[src/rtl/memory_arbiter.sv]
// memory_arbiter: serves instruction-fetch and data requests from the caches on one
// single-ported, variable-latency RAM. Data requests have priority. Each access is bounded by TIMEOUT cycles.
module memory_arbiter #(
    parameter int TIMEOUT = 16
) (
    input  logic        CLK,
    input  logic        RST,
    input  logic        iREN,
    input  logic [31:0] iaddr,
    output logic        iwait,
    output logic [31:0] iload,
    input  logic        dREN,
    input  logic        dWEN,
    input  logic [31:0] daddr,
    input  logic [31:0] dstore,
    output logic        dwait,
    output logic [31:0] dload,
    output logic        ramREN,
    output logic        ramWEN,
    output logic [31:0] ramaddr,
    output logic [31:0] ramstore,
    input  logic [31:0] ramload,
    input  logic [1:0]  ramstate,
    output logic        err
);
    localparam int              CW         = $clog2(TIMEOUT) + 1;
    localparam logic [CW-1:0]   CNT_LAST   = CW'(TIMEOUT - 1);
    localparam logic [CW-1:0]   CNT_MAX    = '1;
    localparam logic [1:0]      RAM_ACCESS = 2'd2;
    localparam logic [1:0]      RAM_ERROR  = 2'd3;
    localparam logic [31:0]     ERR_WORD   = 32'hBAD1_BAD1;

    typedef enum logic [1:0] {IDLE, ISERV, DSERV} state_t;

    state_t        state_q, state_d;
    logic [CW-1:0] cnt_q, cnt_d;
    logic          ram_ack, ram_fail, done;

    // ACCESS outranks the timeout when both land in the same cycle.
    assign ram_ack  = (ramstate == RAM_ACCESS);
    assign ram_fail = (ramstate == RAM_ERROR) || (cnt_q == CNT_LAST);
    assign done     = ram_ack || ram_fail;

    // NOTE: state registers use non-blocking assignments so every flop samples pre-edge values.
    always_ff @(posedge CLK) begin
        if (RST) begin
            state_q <= IDLE;
            cnt_q   <= '0;
        end else begin
            state_q <= state_d;
            cnt_q   <= cnt_d;
        end
    end

    always_comb begin
        cnt_d = cnt_q;
        if (state_q == IDLE) begin
            cnt_d = '0;
        end else if (cnt_q != CNT_MAX) begin
            cnt_d = cnt_q + 1'b1;
        end
    end

    always_comb begin
        // NOTE: every output is defaulted first so no branch can infer a latch.
        state_d  = state_q;
        iwait    = 1'b1;
        iload    = '0;
        dwait    = 1'b1;
        dload    = '0;
        ramREN   = 1'b0;
        ramWEN   = 1'b0;
        ramaddr  = '0;
        ramstore = '0;
        err      = 1'b0;

        unique case (state_q)
            IDLE: begin
                if (dREN || dWEN) begin
                    state_d = DSERV;
                end else if (iREN) begin
                    state_d = ISERV;
                end
            end
            ISERV: begin
                if (!iREN) begin
                    state_d = IDLE;
                end else begin
                    ramREN  = 1'b1;
                    ramaddr = iaddr;
                    if (done) begin
                        iwait   = 1'b0;
                        iload   = ram_ack ? ramload : ERR_WORD;
                        err     = !ram_ack;
                        state_d = IDLE;
                    end
                end
            end
            DSERV: begin
                if (!(dREN || dWEN)) begin
                    state_d = IDLE;
                end else begin
                    ramaddr  = daddr;
                    ramstore = dstore;
                    ramWEN   = dWEN;
                    ramREN   = dREN && !dWEN;
                    if (done) begin
                        dwait   = 1'b0;
                        dload   = !ram_ack ? ERR_WORD : (dWEN ? 32'h0 : ramload);
                        err     = !ram_ack;
                        state_d = IDLE;
                    end
                end
            end
            default: state_d = IDLE;
        endcase
    end
endmodule

[config.mk]
export PLATFORM = ihp-sg13g2
export DESIGN_NAME = memory_arbiter
export DESIGN_NICKNAME = d
export VERILOG_FILES = /design/src/rtl/memory_arbiter.sv
export SDC_FILE = /design/constraint.sdc
export NUM_CORES = 1
export LEC_CHECK = 0
export ABC_AREA = 1
export BUFFER_PORTS_ARGS = -buffer_cell sg13g2_buf_2
export CORE_MARGIN = 22
export CORE_UTILIZATION = 37
export CTS_BUF_LIST = sg13g2_buf_8
export DETAILED_ROUTE_END_ITERATION = 8
export PLACE_DENSITY = 0.9
export SYNTH_ARGS = -nofsm -noshare
export SYNTH_HDL_FRONTEND = slang
export SYNTH_SLANG_ARGS = --single-unit
[constraint.sdc]
create_clock -name CLK -period 1.3 [get_ports CLK]
set_input_delay 0.13 -clock CLK [delete_from_list [all_inputs] [get_ports CLK]]
set_output_delay 0.13 -clock CLK [all_outputs]
set_load 0.005 [all_outputs]
# After elaboration in Yosys (flattened, before gate mapping)
# Cells that the tools add are included.
# totals
input_bits	135
register_bits	7
# classes
eq_ne	7
addsub	1
mux	34
reduce_logical	8
# op_table
cell	count
2-to-1 mux 32 bit	13
case mux 32 bit (2 select lines)	1
2-to-1 mux 1 bit	12
2-to-1 mux 2 bit	5
equality test 2 bit (second input constant)	3
case mux 2 bit (3 select lines)	1
adder 5 x 1 -> 5 bit (second input constant)	1
equality test 5 x 4 -> 1 bit (second input constant)	1
inequality test 5 bit (second input constant)	1
case mux 1 bit (2 select lines)	2
logical OR 1 bit	3
inequality test 3 x 2 -> 1 bit (second input constant)	1
equality test 2 x 1 -> 1 bit (second input constant)	1
zero test 1 bit	2
zero test 2 bit	1
OR reduction 2 bit	1
logical AND 1 bit	1

# Logic depth before layout (Yosys ltp)
# Gate-level depths: netlist of run 1.
# logic_depth
word_depth	6
mapped_depth	8

# Worst setup path before layout of run 1
# OpenSTA, ideal clock, no wires.
# synth_timing
kind	register to output
from	reg cnt_q[0]
to	out iload[15]
t_required_ns	1.170
path_stages_with_launch	8
path_buffers	1
slack_ns	0.343
arrival_time_ns	0.827
cell_sequence	dfrbpq_1 > nand2_2 > nor2b_2 > nand3_1 > nand2_2 > nand2_2 > buf_8 > a21oi_2
# synth_via
elab_chain_cells	6
# synth_rtl
item	line	text
start, declared	36	logic [CW-1:0] cnt_q, cnt_d;
start signal, assigned	51	cnt_q <= cnt_d;
equality test 5 x 4 -> 1 bit	41	assign ram_fail = (ramstate == RAM_ERROR) || (cnt_q == CNT_LAST);
logical OR 1 bit	41	
logical OR 1 bit	42	assign done = ram_ack || ram_fail;
2-to-1 mux 32 bit	91	if (done) begin
2-to-1 mux 32 bit	86	if (!iREN) begin
2-to-1 mux 32 bit	77	unique case (state_q)
end, declared	11	output logic [31:0] iload,
# Every way passes these cells.

# Worst setup path in the final report of run 1
# layout_timing
from	reg cnt_q[1]
to	out iload[27]
# Same word-level chain as after synthesis.

==> impl_metrics.py, run 1 <==
metrics = {
    "synthesis": {
        "netlist_instances": 323,
        "yosysUniqueCellTypes": 24,
        "synth-seq-cells": 7,
        "netlist_area_mm2": 0.00292,
        "avgSynthCellArea_um2": 9.04,
        "synth_warnings": 1,
        "yosysSeqAreaShare_pct": 11.7,
    },
    "setup_path": {
        "critical_path.startpoint_type": "flip-flop",
        "cpPeakStageDelay_ns": 0.19,
        "crit_chain": "nand2_2 -> nor2b_2 -> nand3_1 -> nand2_2 -> nand2_2 -> buf_4 -> a21oi_2 -> buf_2",
        "crit_slowest_cell": "dfrbpq_1",
        "critical_path.top_delay_family": "simple AND/OR/NAND/NOR gates",
        "r2r_slack_ns": 0.41,
        "crit_fanout": 8,
        "arrival_ns": 1.14,
        "path_buf_inv": 2,
        "crit_path_frequent_cell": "nand2_2",
        "worstPathRequired_ns": 1.17,
        "end_kind": "output pin",
        "crit_type": "reg2out",
    },
    "floorplan": {
        "rows": 23,
        "fp.dieH_um": 133,
        "coreArea_mm2": 0.00768,
        "ios": 268,
        "start_util_pct": 38.0,
        "die-area_mm2": 0.0177,
        "taps": 0,
        "die_w_um": 133,
    },
    "final_layout": {
        "final_common_cell": "buf_2",
        "final_area_mm2": 0.00565,
        "drive_gt1_share_pct": 48.2,
        "synthToLayoutAreaGrowth_pct": 93.5,
        "layout_common_cells": "buf_2, inv_1, nand2_1, a21oi_1, buf_1",
        "fillers": 398,
        "nets": 760,
        "num_antenna_cells": 0,
    },
    "clock_tree": {
        "cts.sinks": 7,
        "cts_buffers": 3,
        "clk_pin_slew_ns": 0.02,
        "htree_levels": 1,
        "clk_path_buf_depth": 2,
        "clkLatencyLatePin_ns": 0.12,
        "cts_tree": "done",
        "root_buffer": "buf_8",
    },
    "route": {
        "drtIter0Drc": 229,
        "wl_metal3_um": 7100,
        "wire_per_inst_um": 26.3,
        "wl_metal2_um": 8390,
        "drt_wl_total_um": 16400,
        "first_pass_iters": 4,
        "drc": 0,
        "ant_nets": 0,
        "vias_per_cell": 4.97,
        "wl_metal4_um": 895,
        "vias": 3101,
    },
    "sta": {
        "slew-limit-headroom_pct": 92.3,
        "drv_slew": 0,
        "hold_viol": 0,
        "skew_ns": 0.00134,
        "setup_viol": 0,
        "setup_slack_ns": 0.0298,
        "min_period_over_period_pct": 97.7,
        "final.min_clock_period_ns": 1.27,
        "fin_hold_ws_ns": 0.222,
        "tightest_slew_ns": 0.193,
        "max_freq_mhz": 787,
        "drv_fanout": 0,
    },
    "place": {
        "post_dp_cell_area_mm2": 0.00546,
        "portBuffers": 267,
        "gp_congestion": 0.670,
        "hpwl_um": 14700,
        "pre_cts_slack_ns": 0.0869,
    },
    "flow_run": {
        "cap_violations": 0,
    },
    "worst_hold_path": {
        "hold_path_class": "in2reg",
    },
    "pwr": {
        "max-vdd-ir-drop_v": 0.00279,
        "leakagePower_nw": 173,
        "power.density_mw_per_mm2": 185,
    },
    "grt": {
        "grt_max_degree": 9,
        "grt_pass1_vias": 2800,
        "grtUsageTotal_pct": 11.8,
        "antenna_found_initial": 0,
        "grt_pass1_wl_um": 22200,
        "grt-ovfl-total": 0,
    },
    "run_status": {
        "outcome": "finished clean",
    },
}
-- power by group --
| group | internal, W | switching (W) |
|---|---|---|
| clock network | 0.000171 | 0.0000603 |
| registers | 0.000302 | 0.00000373 |
| logic | 0.000266 | 0.000240 |
| total | 0.000739 | 0.000304 |
-- kinds of logic (layout without fill, tap and decap cells) --
logic type	after synthesis	in the layout	synth area share, %
other	1	7	0.248
buffers and inverters	100	395	22.2
flip-flops	7	7	11.7
AO/OA/AOI/OAI	78	78	25.9
XOR/XNOR	2	2	0.994
AND/OR/NAND/NOR	135	135	38.9
-- timing repair --
| item | in CTS | in global routing |
|---|---|---|
| hold endpoints to repair | 0 | 0 |
| hold buffers | 0 | 0 |
| gates resized for setup | 1 | 10 |
| setup buffers | 3 | 8 |
| setup endpoints to repair | 30 | 65 |
| pin swaps | 1 | 1 |
-- sequential cells by signal, indices dropped and copies added, names as in the netlist --
name     count
cnt_q        5
state_q      2
-- path summary, 6_finish.rpt --
check | startpoint | end | cells after the start
worst max-delay path | cnt_q[1] | iload[27] | 8
worst min-delay path | RST | state_q[0] | 4
worst max register to register | cnt_q[1] | state_q[0] | 7
worst min register to register | state_q[1] | state_q[1] | 1
-- area by class of cell --
type	instances	area, um2	area share (%)
clock buffers	3	70.8	1.25
clock inverters	1	5.44	0.0963
inverters	75	410	7.26
multi-input cells	215	1930	34.1
flip-flops and latches	7	345	6.10
tie cells	7	50.8	0.899
repair buffers	316	2840	50.3
-- per-stage QoR --
| step | utilization [%] | std cells | total power (W) | TNS, ns |
|---|---|---|---|---|
| after global placement | 71.1 | 609 | 0.000784 | 0 |
| final | 73.6 | 624 | 0.00104 | 0 |
| after floorplan | - | 329 | 0.000497 | 0 |
| after CTS | 72.4 | 616 | 0.00103 | 0 |
| after global routing | 73.6 | 624 | 0.00110 | -0.436 |
| after detailed placement | 71.1 | 609 | 0.000798 | 0 |
-- routing by layer --
metal	GRT usage, %	share of wire (%)	up-vias
Metal1	-	-	1595
Metal5	0	0	-
Metal2	30.4	51	1364
Metal4	0.187	5.5	0
Metal3	18.0	43	142
-- synthesized netlist by cell type --
| master | instances | area [um2] |
|---|---|---|
| nor2b_2 | 1 | 12.7 |
| buf_2 | 10 | 90.7 |
| dfrbpq_1 | 7 | 343 |
| tiehi | 1 | 7.26 |
| nor2_1 | 6 | 43.5 |
| buf_1 | 12 | 87.1 |
| nand4_1 | 1 | 10.9 |
| inv_2 | 1 | 7.26 |
| a21oi_2 | 9 | 131 |
| nand2_2 | 3 | 32.7 |
| nor3_1 | 28 | 254 |
| nor2b_1 | 33 | 299 |
| nand3_1 | 6 | 54.4 |
| buf_4 | 1 | 14.5 |
| nand2b_2 | 1 | 14.5 |
| nand2b_1 | 1 | 9.07 |
| a21oi_1 | 35 | 318 |
| xor2_1 | 1 | 14.5 |
| and3_1 | 1 | 12.7 |
| inv_1 | 74 | 403 |
| nand2_1 | 54 | 392 |
| buf_8 | 2 | 47.2 |
| xnor2_1 | 1 | 14.5 |
| o21ai_1 | 34 | 308 |
-- worst reg2reg max path, delay by kind of cell, from the launching register on --
kind	cells	stage delay, ns
AND/OR/NAND/NOR	4	0.34
flip-flops	1	0.19
buffers and inverters	2	0.17
AO/OA/AOI/OAI	1	0.06
Power figures use the tool's default switching activity.
==> run 2: changes to the inputs <==
BUFFER_PORTS_ARGS = -buffer_cell sg13g2_buf_4   (was -buffer_cell sg13g2_buf_2)
CORE_UTILIZATION = 36   (was 37)
CTS_BUF_LIST = not set   (was sg13g2_buf_8)
PLACE_DENSITY = 0.88   (was 0.9)
==> run 2 against run 1 <==
  * Clock skew shrank 0.00073 ns
  * Worst hold slack lost 0.042 ns
  * Clock power shrank 34%
  * Register-to-register slack worse by 0.14 ns
  * First-iteration DRC count increased by 11%
  * The run now ends with setup timing unresolved
  * Highest routed layer is now Metal5
==> impl_metrics.py, run 2 (synthesized netlist as in run 1, its figures left out) <==
metrics = {
    "grt": {
        "grtUsageTotal_pct": 13.8,
        "grt_pass1_wl_um": 25600,
        "grt-ovfl-total": 0,
        "grt_max_degree": 9,
        "antenna_found_initial": 0,
        "grt_pass1_vias": 3053,
    },
    "clock_tree": {
        "cts.sinks": 7,
        "clkLatencyLatePin_ns": 0.17,
        "postCtsHoldBufs": 0,
        "clk_path_buf_depth": 2,
        "cts_buffers": 3,
        "clk_pin_slew_ns": 0.04,
        "root_buffer": "buf_4",
        "cts_tree": "done",
        "htree_levels": 1,
    },
    "sta": {
        "setup_viol": 43,
        "grt_setup_unrepaired": "yes",
        "final.min_clock_period_ns": 1.41,
        "drv_fanout": 0,
        "setup_slack_ns": -0.107,
        "drv_slew": 0,
        "min_period_over_period_pct": 108,
        "tightest_slew_ns": 0.211,
        "hold_viol": 0,
        "max_freq_mhz": 711,
        "skew_ns": 0.000608,
        "slew-limit-headroom_pct": 91.6,
    },
    "floorplan": {
        "ios": 268,
        "start_util_pct": 37.4,
        "coreArea_mm2": 0.00780,
        "rows": 23,
        "taps": 0,
        "die-area_mm2": 0.0180,
        "fp.dieH_um": 134,
        "die_w_um": 134,
    },
    "final_layout": {
        "layout_common_cells": "buf_4, inv_1, nand2_1, o21ai_1, nor2b_1",
        "final-seq-area_um2": 347,
        "top_register": "cnt_q",
        "finalNonFillerCells": 626,
        "largest_reg_flops": 5,
        "drive_gt1_share_pct": 50.3,
        "multiInputGateArea_mm2": 0.00195,
        "fillers": 224,
        "final_common_cell": "buf_4",
        "num_antenna_cells": 0,
        "synthToLayoutAreaGrowth_pct": 146,
        "nets": 762,
        "top_regs": "cnt_q: 5 flops, state_q: 2 flops",
    },
    "pwr": {
        "internal_power_w": 0.000810,
        "max-vdd-ir-drop_v": 0.00284,
        "leakagePower_nw": 147,
        "p_clk_share_pct": 13.2,
        "combPwrFrac_pct": 60.5,
        "switching_share_pct": 30.0,
        "power.density_mw_per_mm2": 161,
        "share_seq_of_total_power_pct": 26.4,
        "p_switching_w": 0.000346,
        "p_total_w": 0.00116,
    },
    "route": {
        "drt_wl_total_um": 20700,
        "drtIter0Drc": 255,
        "wl_metal3_um": 8640,
        "wire_per_inst_um": 33.1,
        "drc": 0,
        "wl_metal4_um": 1510,
        "vias_per_cell": 5.57,
        "first_pass_iters": 4,
        "wl_metal2_um": 10600,
        "ant_nets": 0,
        "vias": 3485,
    },
    "place": {
        "hpwl_um": 17300,
        "post-place-cells": 613,
        "gp_congestion": 0.727,
        "portBuffers": 267,
    },
    "setup_path": {
        "critical_path.top_delay_family": "simple AND/OR/NAND/NOR gates",
        "cpPeakStageDelay_ns": 0.20,
        "crit_path_frequent_cell": "nand2_2",
        "crit_type": "reg2out",
        "arrival_ns": 1.28,
        "critical_path.startpoint_type": "flip-flop",
        "end_kind": "output pin",
        "crit_fanout": 6,
        "path_buf_inv": 2,
        "crit_slowest_cell": "dfrbpq_2",
        "crit_chain": "nand2_2 -> nor2b_2 -> nand3_1 -> nand2_2 -> nand2_2 -> buf_8 -> a21oi_1 -> buf_4",
        "worstPathRequired_ns": 1.17,
    },
    "run_status": {
        "violations": "setup timing",
        "outcome": "finished, violations left",
    },
    "flow_run": {
        "cap_violations": 0,
    },
    "worst_hold_path": {
        "hold_path_class": "in2reg",
    },
}
-- run 2: changes by cell type in the layout (fill, tap and decap cells not counted), sizes merged --
cell | previous run | this run
buf | 319 | 321
-- run 2: layout make-up --
type | count | area share, %
clock buffers | 3 | 0.606
clock inverters | 1 | 0.0757
inverters | 75 | 5.71
multi-input cells | 215 | 27.1
flip-flops and latches | 7 | 4.82
tie cells | 7 | 0.707
repair buffers | 318 | 61.0
-- run 2: final timing paths --
kind	from	to	slack, ns	cells after the start
setup / recovery	cnt_q[0]	iload[6]	-0.11	8
hold reg to reg	state_q[1]	state_q[1]	0.29	1
hold / removal	RST	cnt_q[3]	0.18	4
setup reg to reg	cnt_q[0]	state_q[0]	0.27	8
-- run 2: metal layers --
metal / share of wire (%) / global-route usage [%] / vias to the layer above
Metal1: - / - / 1593
Metal4: 7.3 / 0.292 / 6
Metal2: 51 / 35.8 / 1672
Metal5: 0.048 / 0 / -
Metal3: 42 / 21.2 / 214
-- run 2: power groups by stage --
stage                     Combinational [W]  Clock (W)  Sequential, W
after global routing               0.000738   0.000164       0.000305
final                              0.000699   0.000152       0.000305
after global placement             0.000637          0       0.000306
after detailed placement           0.000660          0       0.000307
after CTS                          0.000666   0.000145       0.000304
after floorplan                    0.000191          0       0.000306
-- run 2: repair_timing --
| item | in CTS | in global routing |
|---|---|---|
| setup buffers | 2 | 7 |
| endpoints found under the hold margin | 0 | 0 |
| setup endpoints to repair | 66 | 108 |
| pin swaps | 1 | 6 |
| gates resized for setup | 6 | 25 |
-- run 2: stage by stage --
step	setup TNS [ns]	util [%]	hold slack [ns]	worst slack, ns	area, um2
after floorplan	0	-	0.249	0.343	2960
after global placement	0	88.9	0.274	0.175	6940
after detailed placement	0	88.9	0.279	0.0962	6940
after CTS	0	90.1	0.177	0.00249	7030
after global routing	-6.71	92.1	0.191	-0.164	7190
final	-2.30	92.1	0.180	-0.107	7190
-- run 2: worst register-to-register path: cells and delay by family (launching register included) --
family / cells / stage delay, ns
simple gates: 4 / 0.39
buf+inv: 3 / 0.26
compound gates: 1 / 0.06
flops: 1 / 0.20
